**src/rtl/m_trig_seq_if.sv**
```systemverilog
// Signal bundle between the trigger sequencer, the ADC front end and the
// double-banked capture buffer.
interface m_trig_seq_if #(
    parameter int BUS = 11
);
    logic [7:0]     D;
    logic [7:0]     LEVEL;
    logic           SLOPE;
    logic [1:0]     MODE;
    logic           ARM;
    logic [15:0]    HOLDOFF;
    logic           SWAP_REQ;
    logic [BUS-1:0] WR_ADDR;
    logic           WR_EN;
    logic           BANK;
    logic           FRAME_READY;
    logic           TRIGGERED;
    logic           TIMEOUT_FLAG;
    logic [2:0]     STATE;

    modport master (
        output D, LEVEL, SLOPE, MODE, ARM, HOLDOFF, SWAP_REQ,
        input  WR_ADDR, WR_EN, BANK, FRAME_READY, TRIGGERED, TIMEOUT_FLAG, STATE
    );

    modport slave (
        input  D, LEVEL, SLOPE, MODE, ARM, HOLDOFF, SWAP_REQ,
        output WR_ADDR, WR_EN, BANK, FRAME_READY, TRIGGERED, TIMEOUT_FLAG, STATE
    );
endinterface

```
**src/rtl/m_trig_seq.sv**
```systemverilog
// Oscilloscope trigger sequencer: holdoff, edge/timeout trigger, one frame
// capture into the write bank, then a bank swap on the display frame boundary.
module m_trig_seq #(
    parameter int          WIDTH   = 640,
    parameter int          BUS     = 11,
    parameter logic [23:0] TIMEOUT = 24'd1000000
) (
    input  logic        CLK_ADC,
    input  logic        RST_N,
    m_trig_seq_if.slave ctl
);
    typedef enum logic [2:0] {
        S_IDLE  = 3'd0,
        S_HOLD  = 3'd1,
        S_ARMED = 3'd2,
        S_CAPT  = 3'd3,
        S_DONE  = 3'd4
    } state_t;

    localparam logic [1:0] MODE_AUTO   = 2'b00;
    localparam logic [1:0] MODE_NORM   = 2'b01;
    localparam logic [1:0] MODE_SINGLE = 2'b10;
    localparam logic [1:0] MODE_STOP   = 2'b11;

    localparam logic [BUS-1:0] LAST_ADDR = BUS'(WIDTH - 1);
    localparam logic [23:0]    TMO_LAST  = TIMEOUT - 24'd1;

    state_t         state, state_nxt;
    logic [15:0]    hold_cnt, hold_cnt_nxt;
    logic [23:0]    to_cnt, to_cnt_nxt;
    logic [7:0]     prev, prev_nxt;
    logic           prev_vld, prev_vld_nxt;
    logic [BUS-1:0] wr_addr, wr_addr_nxt;
    logic           wr_en, wr_en_nxt;
    logic           bank, bank_nxt;
    logic           frame_ready, frame_ready_nxt;
    logic           triggered, triggered_nxt;
    logic           timeout_flag, timeout_flag_nxt;
    logic           trig_hit, tmo_hit, trig_go, tmo_go;

    function automatic logic [23:0] sat_inc24(input logic [23:0] v);
        return (v == 24'hFF_FFFF) ? v : v + 24'd1;
    endfunction

    function automatic logic crossing(input logic [7:0] p, input logic [7:0] cur,
                                      input logic [7:0] lvl, input logic rise);
        return rise ? ((p < lvl) && (cur >= lvl)) : ((p > lvl) && (cur <= lvl));
    endfunction

    // A sample pair straddling ARMED entry never counts: prev_vld is only set from inside ARMED.
    assign trig_hit = (state == S_ARMED) && prev_vld && crossing(prev, ctl.D, ctl.LEVEL, ctl.SLOPE);
    assign tmo_hit  = (state == S_ARMED) && (ctl.MODE == MODE_AUTO) && (to_cnt >= TMO_LAST);

    always_ff @(posedge CLK_ADC or negedge RST_N) begin
        if (!RST_N) state <= S_IDLE;
        else        state <= state_nxt;
    end

    always_comb begin
        state_nxt = state;
        unique case (state)
            S_IDLE: begin
                if (ctl.MODE == MODE_AUTO || ctl.MODE == MODE_NORM)  state_nxt = S_HOLD;
                else if (ctl.MODE == MODE_SINGLE && ctl.ARM)         state_nxt = S_HOLD;
            end
            S_HOLD: begin
                if (ctl.MODE == MODE_STOP)          state_nxt = S_IDLE;
                else if (hold_cnt == ctl.HOLDOFF)   state_nxt = S_ARMED;
            end
            S_ARMED: begin
                if (ctl.MODE == MODE_STOP)          state_nxt = S_IDLE;
                else if (trig_hit || tmo_hit)       state_nxt = S_CAPT;
            end
            S_CAPT: begin
                if (wr_addr == LAST_ADDR)           state_nxt = S_DONE;
            end
            S_DONE: begin
                if (ctl.SWAP_REQ)
                    state_nxt = (ctl.MODE == MODE_SINGLE || ctl.MODE == MODE_STOP) ? S_IDLE : S_HOLD;
            end
            default: state_nxt = S_IDLE;
        endcase
    end

    // Next values for every registered output and counter.
    always_comb begin
        trig_go          = (state == S_ARMED) && (state_nxt == S_CAPT) && trig_hit;
        tmo_go           = (state == S_ARMED) && (state_nxt == S_CAPT) && !trig_hit;
        hold_cnt_nxt     = (state == S_HOLD && state_nxt == S_HOLD) ? hold_cnt + 16'd1 : 16'd0;
        to_cnt_nxt       = (state == S_ARMED && state_nxt == S_ARMED) ? sat_inc24(to_cnt) : 24'd0;
        prev_vld_nxt     = (state == S_ARMED) && (state_nxt == S_ARMED);
        prev_nxt         = (state == S_ARMED) ? ctl.D : prev;
        wr_en_nxt        = (state_nxt == S_CAPT);
        wr_addr_nxt      = (state == S_CAPT && state_nxt == S_CAPT) ? wr_addr + BUS'(1) : '0;
        frame_ready_nxt  = (state == S_CAPT) && (state_nxt == S_DONE);
        bank_nxt         = (state == S_DONE && ctl.SWAP_REQ) ? ~bank : bank;
        triggered_nxt    = trig_go ? 1'b1 : (frame_ready_nxt ? 1'b0 : triggered);
        timeout_flag_nxt = tmo_go ? 1'b1 : (trig_go ? 1'b0 : timeout_flag);
    end

    always_ff @(posedge CLK_ADC or negedge RST_N) begin
        if (!RST_N) begin
            hold_cnt     <= '0;
            to_cnt       <= '0;
            prev_vld     <= 1'b0;
            wr_addr      <= '0;
            wr_en        <= 1'b0;
            bank         <= 1'b0;
            frame_ready  <= 1'b0;
            triggered    <= 1'b0;
            timeout_flag <= 1'b0;
        end else begin
            hold_cnt     <= hold_cnt_nxt;
            to_cnt       <= to_cnt_nxt;
            prev_vld     <= prev_vld_nxt;
            wr_addr      <= wr_addr_nxt;
            wr_en        <= wr_en_nxt;
            bank         <= bank_nxt;
            frame_ready  <= frame_ready_nxt;
            triggered    <= triggered_nxt;
            timeout_flag <= timeout_flag_nxt;
        end
    end

    // Sample history is data only; its validity is tracked by prev_vld.
    always_ff @(posedge CLK_ADC) begin
        prev <= prev_nxt;
    end

    assign ctl.STATE        = state;
    assign ctl.WR_ADDR      = wr_addr;
    assign ctl.WR_EN        = wr_en;
    assign ctl.BANK         = bank;
    assign ctl.FRAME_READY  = frame_ready;
    assign ctl.TRIGGERED    = triggered;
    assign ctl.TIMEOUT_FLAG = timeout_flag;
endmodule
```
**src/flat_wrapper.sv**
```systemverilog
// flat-port wrapper written by rule: the top's interface ports become plain ports
module m_trig_seq_flat 
#(
    parameter int          WIDTH   = 640,
    parameter int          BUS     = 11,
    parameter logic [23:0] TIMEOUT = 24'd1000000
)
  (CLK_ADC, RST_N, ctl_D, ctl_LEVEL, ctl_SLOPE, ctl_MODE, ctl_ARM, ctl_HOLDOFF, ctl_SWAP_REQ, ctl_WR_ADDR, ctl_WR_EN, ctl_BANK, ctl_FRAME_READY, ctl_TRIGGERED, ctl_TIMEOUT_FLAG, ctl_STATE);
  m_trig_seq_if #(.BUS(BUS)) ctl_i ();
  input  logic CLK_ADC;
  input  logic RST_N;
  input wire logic [$bits(ctl_i.D)-1:0] ctl_D;
  input wire logic [$bits(ctl_i.LEVEL)-1:0] ctl_LEVEL;
  input wire logic [$bits(ctl_i.SLOPE)-1:0] ctl_SLOPE;
  input wire logic [$bits(ctl_i.MODE)-1:0] ctl_MODE;
  input wire logic [$bits(ctl_i.ARM)-1:0] ctl_ARM;
  input wire logic [$bits(ctl_i.HOLDOFF)-1:0] ctl_HOLDOFF;
  input wire logic [$bits(ctl_i.SWAP_REQ)-1:0] ctl_SWAP_REQ;
  output wire logic [$bits(ctl_i.WR_ADDR)-1:0] ctl_WR_ADDR;
  output wire logic [$bits(ctl_i.WR_EN)-1:0] ctl_WR_EN;
  output wire logic [$bits(ctl_i.BANK)-1:0] ctl_BANK;
  output wire logic [$bits(ctl_i.FRAME_READY)-1:0] ctl_FRAME_READY;
  output wire logic [$bits(ctl_i.TRIGGERED)-1:0] ctl_TRIGGERED;
  output wire logic [$bits(ctl_i.TIMEOUT_FLAG)-1:0] ctl_TIMEOUT_FLAG;
  output wire logic [$bits(ctl_i.STATE)-1:0] ctl_STATE;
  assign ctl_i.D = ctl_D;
  assign ctl_i.LEVEL = ctl_LEVEL;
  assign ctl_i.SLOPE = ctl_SLOPE;
  assign ctl_i.MODE = ctl_MODE;
  assign ctl_i.ARM = ctl_ARM;
  assign ctl_i.HOLDOFF = ctl_HOLDOFF;
  assign ctl_i.SWAP_REQ = ctl_SWAP_REQ;
  assign ctl_WR_ADDR = ctl_i.WR_ADDR;
  assign ctl_WR_EN = ctl_i.WR_EN;
  assign ctl_BANK = ctl_i.BANK;
  assign ctl_FRAME_READY = ctl_i.FRAME_READY;
  assign ctl_TRIGGERED = ctl_i.TRIGGERED;
  assign ctl_TIMEOUT_FLAG = ctl_i.TIMEOUT_FLAG;
  assign ctl_STATE = ctl_i.STATE;
  m_trig_seq #(.WIDTH(WIDTH), .BUS(BUS), .TIMEOUT(TIMEOUT)) u_core (.CLK_ADC(CLK_ADC), .RST_N(RST_N), .ctl(ctl_i));
endmodule
```
**config.mk**
```make
export PLATFORM = asap7
export DESIGN_NAME = m_trig_seq_flat
export DESIGN_NICKNAME = d
export VERILOG_FILES = /design/src/rtl/m_trig_seq_if.sv /design/src/rtl/m_trig_seq.sv /design/src/flat_wrapper.sv
export SDC_FILE = /design/constraint.sdc
export NUM_CORES = 1
export LEC_CHECK = 0
export ABC_AREA = 1
export CORE_UTILIZATION = 50
export CORNER = WC
export CTS_CLUSTER_DIAMETER = 5
export CTS_CLUSTER_SIZE = 14
export DETAILED_ROUTE_END_ITERATION = 10
export DONT_BUFFER_PORTS = 1
export PLACE_DENSITY = 0.68
export SLEW_MARGIN = 0
export SYNTH_ARGS = -nofsm -noshare
export SYNTH_HDL_FRONTEND = slang
export SYNTH_SLANG_ARGS = --single-unit
```
**constraint.sdc**
```tcl
# times in ps, capacitances in fF
create_clock -name CLK_ADC -period 550 [get_ports CLK_ADC]
set_input_delay 55 -clock CLK_ADC [delete_from_list [all_inputs] [get_ports CLK_ADC]]
set_output_delay 55 -clock CLK_ADC [all_outputs]
set_load 5 [all_outputs]
```
==> summary.md, run 1 <==
| Metric | Value |
|---|---|
| Worst-path clk slew | 39 ps |
| Largest family of logic cells by synthesized area | simple AND/OR/NAND/NOR gates |
| CTS tree | done |
| Drt first pass iters | 3 |
| PD cells | 2660 nW/um^2 |
| Slew @ Worst Pin | 178 ps |
| XOR/XNOR share of the synthesized area | 7.03% |
| # diodes | 0 |
| Clk_skew | 7.88 ps |
| DRC | 0 |
| Worst min path class | input pin to register |
| Final setup viols | 0 |
| Area Growth Syn to Fin | 14.2% |
| Die Span X | 13.7 um |
| Die area | 188 um^2 |
| Compound-Gate Fraction of Synth Area | 14.1% |
| Simple-gate portion of the synthesized area | 33.7% |
| Critical path class | register to register |
| Cell area after synthesis | 68.7 um^2 |
| Via density per instance | 6.23 |
| Filler instances | 720 |
| Share of layout cells above drive strength 1 | 30.0% |
| Yosys reg bits | 68 |
| WL/cell | 1.63 um |
| Gp weighted congestion | 0.534 |
| WP data required | 612 ps |
| Max VDD drop | 1.34 mV |
| H-tree lvl count | 3 |
| Fmax | 1900 MHz |
| Starting density of the core | 50.7% |
| Post-Layout Inst Area | 78.5 um^2 |
| Static Leak | 805 nW |
| Number of CTS-inserted buffers | 9 |
| Routed WL | 1120 um |
| Syn Inst Count | 485 |
| I/O Pins | 58 |
| DP HPWL | 843 um |
| Later-pin clock latency in the skew report | 94 ps |
| Area of the multi-input gates | 38.2 um^2 |
| Area contributors post-synth | DFFASRHQNx1 (33%), NOR3x2 (8.1%), INVx1 (5.4%) |
| Top cell type's share of synthesized area | 33.1% |
| Crit path DAT | 589 ps |
| Critical Path Sink Type | register |
| Total number of vias | 4297 |
| Ys async rst share | 88.2% |
| Global Route Usage Sum | 7.77% |
| Routed Antenna Nets | 0 |
| Library cells used by synthesis | 40 |
| Final #Nets | 638 |
| Hold Crit Start | ctl_SWAP_REQ |
| Post-synthesis adder-cell area fraction | 0.764% |
| Overflow after GRT | 0 |
| Main synth FF type | DFFASRHQNx1 |
| First-pass GRT wire length | 1920 um |
| Core Region | 135 um^2 |
| Count leader, synth | INVx1 |
| Worst Setup SP | u_core.hold_cnt[0] |
| Post-placement cell area | 74.5 um^2 |
| Initial drt markers | 56 |
| Clock period minus worst slack | 526 ps |
| Row count | 43 |
| Syn avg cell area | 0.142 um^2 |
| Synth cell count leaders | INVx1 (85), DFFASRHQNx1 (60), NOR2x1 (40) |
| Crit path max fanout | 4 |
| Pin count of the biggest net entering global routing | 47 |
| Count of pins over their slew limit | 0 |
| Storage element area | 25.1 um^2 |
| # clock sinks | 68 |
| Status | finished, final reports clean |
| Clk root buf | BUFx4 |
| Number of global-route vias before repair | 4227 |
| Finished Core Util | 57.9% |
| Cell taking the most area after synthesis | DFFASRHQNx1 |
| Hold Violations, Final | 0 |
| Die Ht | 13.7 um |
| R2r startpoint | u_core.hold_cnt[0] |
| Max-Cap Viols | 0 |
| Synthesis Warnings | 1 |
| CP startpoint kind | register |
| IO buf count | 0 |
| Seq/Total Area, Yosys | 36.5% |
| Clock Tree Buf Depth | 2 |
| Tcrit/Tclk final | 95.7% |
| Headroom to the max-slew limit | 44.3% |
-- metal layers --
layer / GRT usage (%) / vias to the layer above / routed length, um
M1: - / 1703 / -
M2: 16.6 / 2359 / 434
M3: 15.5 / 189 / 551
M4: 2.71 / 44 / 88
M5: 3.37 / 2 / 48
M6: 0 / 0 / 0
M7: 0 / - / 0
-- sequential cells by signal, summed over array words and instances, names as in the netlist --
name                     cells
u_core.to_cnt               24
u_core.prev                  8
u_core.ctl.STATE             3
u_core.ctl.WR_ADDR          11
u_core.ctl.WR_EN             1
u_core.ctl.BANK              1
u_core.ctl.TIMEOUT_FLAG      1
u_core.ctl.TRIGGERED         1
u_core.hold_cnt             16
u_core.ctl.FRAME_READY       1
u_core.prev_vld              1
-- area by class of cell --
type / count / share of cell area [%]
well taps: 86 / 3.20
clock inverters: 5 / 0.539
clock buffers: 11 / 1.52
flip-flops and latches: 68 / 32.0
tie cells: 60 / 3.34
repair buffers: 56 / 5.74
multi-input cells: 315 / 48.7
inverters: 89 / 5.04
-- worst max-delay path, stage by stage, from the launching register on --
cell         delay [ps]
DFFASRHQNx1         110
NOR2x1               44
NAND3x1              49
NOR3x1               55
NAND3x2              51
NOR2x2               32
NAND3x1              36
NOR2x1               39
NAND3x1              33
OAI21x1              21
AOI21x1              20
-- final timing paths --
check	to	slack, ps	cells past startpoint
max reg2reg	u_core.hold_cnt[15]	24	10
max in group asynchronous	u_core.to_cnt[15]	421	4
min	u_core.ctl.STATE[2]	7	3
max	u_core.hold_cnt[15]	24	10
min reg2reg	u_core.ctl.TRIGGERED	88	1
min in group asynchronous	u_core.to_cnt[1]	16	3
-- placed cells by master (no fill, tap or decap), types with 2 or more instances in the layout --
cell type,n
INVx2,4
OR3x1,10
OA21x2,11
BUFx2,50
NAND2x1,27
AO21x1,23
AOI21x1,12
XOR2x2,13
NOR2x1,40
MAJx2,4
AND2x2,20
OAI21x1,31
BUFx4,9
TIEHIx1,60
AO22x1,2
INVx4,4
XNOR2x2,16
DFFASRHQNx1,60
BUFx6f,3
NOR2x2,6
OR4x1,6
NOR3x1,11
NAND2x2,4
AND4x1,2
OR2x2,6
AOI211x1,3
DFFHQNx1,8
NAND3x1,6
NOR3x2,19
AND3x1,34
INVx1,85
-- through the flow --
stage               std cells  TNS (ps)  setup WS [ps]  hold WS (ps)  power [mW]
finish                    690         0           23.5          7.19       0.209
global route              690     -1.02          -1.02         0.693       0.217
CTS                       681         0           15.5          2.94       0.209
detailed placement        644         0           21.9          29.7       0.128
global placement          644         0           30.8          30.2       0.128
floorplan                 544         0           33.4          26.8       0.129
-- power by group --
| group | internal, mW | total (mW) | switching (mW) |
|---|---|---|---|
| Sequential | 0.0735 | 0.0761 | 0.00245 |
| Clock | 0.0338 | 0.0782 | 0.0443 |
| Combinational | 0.0191 | 0.0545 | 0.0347 |
-- cells by family (layout without fill, tap and decap cells) --
family	Yosys count	after routing
adder cells (fa/ha/maj)	4	4
AND/OR/NAND/NOR	194	194
other	1	60
XOR/XNOR	30	30
AO/OA/AOI/OAI	87	87
flip-flops	68	68
buffers and inverters	101	161
-- what timing repair did --
item,4_1_cts,5_1_grt
setup buffers,0,9
hold buffers,21,0
hold endpoints to repair,70,0
setup endpoints to repair,0,2
Note: power is estimated with default switching activity, not from simulation.
==> run 2: changes to the inputs <==
Settings changed: ABC_AREA 1 to 0.
==> run 2 against run 1 <==
  * Global-route usage up 0.54 points
  * Clock skew fell by 2.1 ps
  * Area after synthesis decreased by 16%
  * Wire length is 4.3% lower
  * Sequential cell count unchanged
  * Sequential share of layout area up 5.1 points
  * Register-to-register slack lost 4 ps
  * Total power grew 44%
  * Critical path depth shrank 2
  * Non-clock buffer count down 2
  * Critical path type unchanged
==> summary.md, run 2 <==
| Metric | Value |
|---|---|
| Worst-path clk slew | 33 ps (-5 ps) |
| Main synth FF type | DFFASRHQNx1 |
| Routed WL | 1070 um (-4.3%) |
| Storage element area | 25.1 um^2 (unchanged) |
| Number of CTS-inserted buffers | 9 (unchanged) |
| Static Leak | 686 nW (-15%) |
| Cell area after synthesis | 57.7 um^2 (-16%) |
| Number of global-route vias before repair | 3763 (-11%) |
| Via density per instance | 6.74 (+8.2%) |
| CP startpoint kind | register |
| Synth cell count leaders | DFFASRHQNx1 (60), AND3x1 (40), INVx1 (39) |
| Fmax | 1890 MHz (-0.66%) |
| Starting density of the core | 51.2% (+0.52 points) |
| Later-pin clock latency in the skew report | 91 ps (-4 ps) |
| Most flops, register | u_core.to_cnt |
| # diodes | 0 (unchanged) |
| Slew @ Worst Pin | 149 ps (-28.9 ps) |
| Drt first pass iters | 4 (+1) |
| Row count | 39 (-9.3%) |
| Seq/Total Area, Yosys | 43.5% (+7.0 points) |
| Synthesis Warnings | 1 (unchanged) |
| Die area | 162 um^2 (-14%) |
| Unrepaired setup endpoints after global routing | false |
| Routed Antenna Nets | 0 (unchanged) |
| H-tree lvl count | 3 (unchanged) |
| Top cell type's share of synthesized area | 39.4% (+6.3 points) |
| CTS tree | done |
| Max reg flops | 24 (unchanged) |
| Hold Path Sink | u_core.ctl.TIMEOUT_FLAG |
| Comb power frac | 36.0% (+9.9 points) |
| Hold Crit Start | ctl_MODE[0] |
| Count of pins over their slew limit | 0 (unchanged) |
| WP data required | 634 ps (+22 ps) |
| Worst min path class | input pin to register |
| Cell taking the most area after synthesis | DFFASRHQNx1 |
| R2R cell count | 8 (-2) |
| Max VDD drop | 3.95 mV (+190%) |
| WL/cell | 1.82 um (+12%) |
| M4 Routed Length | 96 um (+9.1%) |
| Area contributors post-synth | DFFASRHQNx1 (39%), XOR2x2 (10%), AND3x1 (6.1%) |
| Critical path class | register to register |
| DRC | 0 (unchanged) |
| Hold Path Depth | 3 (unchanged) |
| PD cells | 4430 nW/um^2 (+67%) |
| Total number of vias | 3976 (-7.5%) |
| Critical Path Sink Type | register |
| Final setup viols | 0 (unchanged) |
| Clock period minus worst slack | 530 ps (+3.52 ps) |
| Finished Core Util | 60.2% (+2.2 points) |
| Headroom to the max-slew limit | 53.3% (+9.0 points) |
| Sw frac | 35.2% (-3.8 points) |
| Count leader, synth | DFFASRHQNx1 |
| DP HPWL | 795 um (-5.7%) |
| IO buf count | 0 (unchanged) |
| Wl on M2 | 410 um (-5.5%) |
| Tcrit/Tclk final | 96.4% (+0.64 points) |
| M3 wire len | 516 um (-6.4%) |
| First-pass GRT wire length | 1750 um (-8.9%) |
| Crit path DAT | 614 ps (+25 ps) |
| Crit path max fanout | 15 (+11) |
| Register share of total power | 34.9% (-1.6 points) |
| Clk root buf | BUFx4 |
| Overflow after GRT | 0 (unchanged) |
| Power Internal | 0.194 mW (+53%) |
| Final #Nets | 546 (-14%) |
| FF-to-FF End | u_core.to_cnt[4] |
| Clock power frac | 29.0% (-8.4 points) |
| Share of layout cells above drive strength 1 | 32.0% (+2.1 points) |
| Core Region | 113 um^2 (-17%) |
| Syn avg cell area | 0.146 um^2 (+3.1%) |
| Die Span X | 12.7 um (-7.1%) |
| Ys async rst share | 88.2% (unchanged) |
| Syn Inst Count | 395 (-19%) |
| R2r setup slk | 20 ps (-4 ps) |
| Library cells used by synthesis | 31 (-23%) |
| Status | finished, final reports clean |
| Hold Violations, Final | 0 (unchanged) |
| Filler instances | 604 (-16%) |
| Gp weighted congestion | 0.517 (-3.2%) |
| Final Power | 0.300 mW (+44%) |
| Max-Cap Viols | 0 (unchanged) |
| Psw | 0.106 mW (+30%) |
| Initial drt markers | 76 (+36%) |
| Most frequent cells in the layout | DFFASRHQNx1 (60), TIEHIx1 (60), BUFx2 (53), AND3x1 (40), INVx1 (38) |
| Die Ht | 12.7 um (-7.1%) |
| Area Growth Syn to Fin | 17.4% |
| Global Route Usage Sum | 8.31% (+0.54 points) |
| I/O Pins | 58 (unchanged) |
| Pin count of the biggest net entering global routing | 54 (+15%) |
| # clock sinks | 68 (unchanged) |
| R2r startpoint | u_core.prev[7] |
| Clk_skew | 5.78 ps (-2.10 ps) |
| Area of the multi-input gates | 30.0 um^2 (-21%) |
| Clock Tree Buf Depth | 2 (unchanged) |
| Yosys reg bits | 68 (unchanged) |
## run 2: logic make-up after synthesis
family / after synthesis / share of synthesized area [%]
simple gates: 165 / 26.3
flops: 68 / 43.5
compound gates: 58 / 11.6
buf+inv: 52 / 4.62
xor+xnor: 47 / 13.1
fa+ha+maj: 4 / 0.910
other cells: 1 / 0.0758
## run 2: metal layers
layer / GRT usage (%) / vias to the layer above / part of all wire (%)
M3: 16.0 / 200 / 48
M1: - / 1523 / -
M6: 0 / 0 / 0
M7: 0 / - / 0
M2: 18.7 / 2201 / 38
M5: 3.33 / 0 / 4.7
M4: 3.10 / 52 / 8.9
## run 2: layout make-up
class	count	share of cell area, %
clock buffer	14	2.54
inverter	39	2.54
tap	78	3.36
sequential	68	37.0
clock inverter	2	0.258
multi-input combinational	275	44.3
timing repair buffer	54	6.07
tie	60	3.88
## run 2: worst max-delay path by stage
stage                       startpoint                   to
floorplan           u_core.hold_cnt[0]  u_core.hold_cnt[15]
global placement        u_core.prev[7]     u_core.to_cnt[6]
detailed placement      u_core.prev[7]     u_core.to_cnt[6]
CTS                     u_core.prev[7]     u_core.to_cnt[6]
global route            u_core.prev[7]    u_core.to_cnt[11]
finish                  u_core.prev[7]     u_core.to_cnt[4]
## run 2: power groups by stage
stage	logic, mW	registers [mW]	clock network, mW
global route	0.115	0.106	0.0915
detailed placement	0.0977	0.107	0
finish	0.108	0.105	0.0871
floorplan	0.0809	0.110	0
CTS	0.108	0.105	0.0876
global placement	0.0969	0.107	0
## run 2: through the flow
step / cells / setup WS (ps) / area (um^2) / TNS [ps] / hold WS (ps)
floorplan: 454 / -42.1 / 60.3 / -42.1 / 26.8
global placement: 551 / 19.2 / 64.0 / 0 / 28.7
detailed placement: 551 / 15.0 / 64.0 / 0 / 28.4
CTS: 588 / 10.5 / 67.5 / 0 / 2.99
global route: 590 / 3.66 / 67.7 / 0 / 8.20
finish: 590 / 20.0 / 67.7 / 0 / 10.5
## run 2: repair_timing
action / in CTS / in global routing
hold buffers: 21 / 0
setup endpoints to repair: 0 / 15
hold endpoints to repair: 72 / 0
setup buffers: 0 / 1
## run 2: critical path, stage by stage, from the launching register on
cell      delay (ps)
DFFHQNx1          88
XOR2x2            47
OA211x2           59
OA211x2           60
OR5x1             74
AO21x1            42
OA211x2           78
BUFx6f            45
AND3x1            28
==> run 3: changes to the inputs <==
Settings changed: CORE_ASPECT_RATIO from default to 1.25.
==> run 3 against run 2 <==
  * Sequential cell count unchanged
  * Register-to-register slack got worse by 5 ps
  * Sequential power about the same
  * Final area increased by 0.34%
  * Final cell count increased by 1.5%
  * Clock power increased by 4.8%
  * Setup slack got worse by 5.5 ps
  * Worst hold slack got worse by 2.9 ps
  * Maximum frequency decreased by 1.0%
  * Non-clock buffer count unchanged
  * Combinational power about the same
  * First-iteration DRC count increased by 75%
  * Highest routed layer unchanged
==> summary.md, run 3 (same netlist as run 2, synthesis figures left out) <==
| Metric | Value |
|---|---|
| Routed WL | 1030 um (-3.9%) |
| Static Leak | 684 nW (-0.20%) |
| Register share of total power | 34.1% (-0.8 points) |
| Worst Path Buf+Inv | 1 (unchanged) |
| Row count | 44 (+13%) |
| Pin count of the biggest net entering global routing | 56 (+3.7%) |
| Max VDD drop | 2.10 mV (-47%) |
| Unrepaired setup endpoints after global routing | false |
| CTS tree | done |
| Most flops, register | u_core.to_cnt |
| Crit path DAT | 621 ps (+7 ps) |
| Die Span X | 11.6 um (-8.9%) |
| Comb power frac | 36.0% (about the same) |
| Most frequent CP cell | OA211x2 |
| Status | finished, final reports clean |
| Die area | 163 um^2 (+0.17%) |
| IO buf count | 0 (unchanged) |
| WP data required | 635 ps (about the same) |
| Sw frac | 35.6% (+0.41 points) |
| Worst path max stage delay | 89 ps (about the same) |
| # clock sinks | 68 (unchanged) |
| Clock period minus worst slack | 536 ps (+5.50 ps) |
| Gp weighted congestion | 0.565 (+9.3%) |
| # diodes | 0 (unchanged) |
| Critical Path Sink Type | register |
| Final #Nets | 545 (-0.18%) |
| Max-Cap Viols | 0 (unchanged) |
| Psw | 0.109 mW (+3.0%) |
| Worst min path class | input pin to register |
| PD cells | 4490 nW/um^2 (+1.4%) |
| Clk root buf | BUFx4 |
| Initial drt markers | 133 (+75%) |
| Area Growth Syn to Fin | 17.8% |
| Power Internal | 0.196 mW (+1.1%) |
| Number of global-route vias before repair | 3811 (+1.3%) |
| Clock power frac | 29.9% (+0.9 points) |
| WL/cell | 1.72 um (-5.4%) |
| Overflow after GRT | 0 (unchanged) |
| Wl on M2 | 385 um (-6.1%) |
| Share of layout cells above drive strength 1 | 31.9% (-0.13 points) |
| Core Region | 114 um^2 (+0.85%) |
| I/O Pins | 58 (unchanged) |
| Tcrit/Tclk final | 97.4% (+1.0 points) |
| Drt first pass iters | 4 (unchanged) |
| Headroom to the max-slew limit | 54.2% (+0.90 points) |
| Via density per instance | 6.55 (-2.9%) |
| Largest delay share family, worst path | compound AO/OA/AOI/OAI gates |
| M3 wire len | 510 um (-1.2%) |
| Most frequent cells in the layout | DFFASRHQNx1 (60), TIEHIx1 (60), BUFx2 (53), AND3x1 (40), INVx1 (38) |
| Critical Path Slowest Stage Cell | DFFHQNx1 |
| DRC | 0 (unchanged) |
| Number of CTS-inserted buffers | 9 (unchanged) |
| Total number of vias | 3921 (-1.4%) |
| First-pass GRT wire length | 1720 um (-1.4%) |
| Later-pin clock latency in the skew report | 93 ps (+2 ps) |
| Filler instances | 590 (-2.3%) |
| Setup ws final | 14.5 ps (-5.50 ps) |
| Worst-path clk slew | 36 ps (+2 ps) |
| Count of pins over their slew limit | 0 (unchanged) |
| Clock Tree Buf Depth | 2 (unchanged) |
| Hold WS | 7.60 ps (-2.88 ps) |
| Routed Antenna Nets | 0 (unchanged) |
| Critical-path cell list | XOR2x2, OA211x2, OA211x2, OR5x1, AO21x1, OA211x2, BUFx2, AND4x1 |
| Starting density of the core | 50.8% (-0.43 points) |
| Die Ht | 14.0 um (+10%) |
| Global Route Usage Sum | 8.05% (-0.26 points) |
| Max reg flops | 24 (unchanged) |
| Clk_skew | 7.99 ps (+2.21 ps) |
| Final setup viols | 0 (unchanged) |
| M4 Routed Length | 80 um (-17%) |
| Place WS | 18.3 ps (+3.33 ps) |
| Crit path max fanout | 9 (-6) |
| Setup Buffers After CTS | 0 (unchanged) |
| Hold Violations, Final | 0 (unchanged) |
| Fmax | 1870 MHz (-1.0%) |
| DP HPWL | 762 um (-4.1%) |
| CP startpoint kind | register |
| Critical path class | register to register |
| Slew @ Worst Pin | 146 ps (-2.87 ps) |
| H-tree lvl count | 3 (unchanged) |
run 3: cell count changes in the layout (fill, tap and decap cells not counted), sizes merged:
cell   before  now
BUF        68   66
INV        41   43
OA211       8    7
run 3: timing repair:
item                                    in CTS  in global routing
endpoints found under the hold margin       72                  0
endpoints found under the setup margin       0                  6
hold buffers                                21                  0
run 3: power by group through the flow:
stage                     logic [mW]  registers (mW)  clock network, mW
after CTS                      0.110           0.104             0.0920
after global placement        0.0985           0.106                  0
after global routing           0.117           0.105             0.0953
after floorplan               0.0809           0.110                  0
final                          0.110           0.104             0.0913
after detailed placement      0.0995           0.106                  0
run 3: layout make-up:
cell class                 instances  area [um^2]  area share [%]
timing repair buffer              54         4.08            6.01
tap                               88         2.57            3.78
sequential                        68         25.1            36.9
clock inverter                     4        0.350           0.515
tie                               60         2.62            3.86
multi-input combinational        274         29.9            44.0
clock buffer                      12         1.63            2.40
inverter                          39         1.72            2.53
run 3: path summary, 6_finish.rpt:
path / start / endpoint / slack [ps] / cells after the start
setup / recovery: u_core.prev[7] / u_core.to_cnt[2] / 14 / 8
hold / removal: ctl_SLOPE / u_core.ctl.TRIGGERED / 8 / 3
setup reg to reg: u_core.prev[7] / u_core.to_cnt[2] / 14 / 8
hold reg to reg: u_core.ctl.TRIGGERED / u_core.ctl.TRIGGERED / 86 / 1
max in group asynchronous: RST_N / u_core.to_cnt[13] / 435 / 4
min in group asynchronous: RST_N / u_core.to_cnt[9] / 12 / 3
run 3: worst reg2reg max path, stage delays in order (launching register included):
cell and delay (ps):
DFFHQNx1 89, XOR2x2 47, OA211x2 59, OA211x2 61, OR5x1 74, AO21x1 38
OA211x2 77, BUFx2 53, AND4x1 31
run 3: metrics by stage:
| step | power (mW) | TNS (ps) | cell area [um^2] | std cells | util [%] |
|---|---|---|---|---|---|
| final | 0.305 | 0 | 68.0 | 599 | 59.8 |
| after global routing | 0.317 | 0 | 68.0 | 599 | 59.8 |
| after CTS | 0.306 | 0 | 67.9 | 599 | 59.8 |
| after detailed placement | 0.206 | 0 | 64.3 | 562 | 56.6 |
| after global placement | 0.205 | 0 | 64.3 | 562 | 56.6 |
| after floorplan | 0.191 | -42.1 | 60.3 | 454 | - |
run 3: layer usage:
layer | vias to the layer above | track usage (%) | part of all wire, %
M7 | - | 0 | 0
M6 | 0 | 0 | 0
M5 | 0 | 3.39 | 5.5
M4 | 48 | 2.82 | 7.8
M3 | 179 | 15.9 | 49
M2 | 2176 | 17.4 | 37
M1 | 1518 | - | -
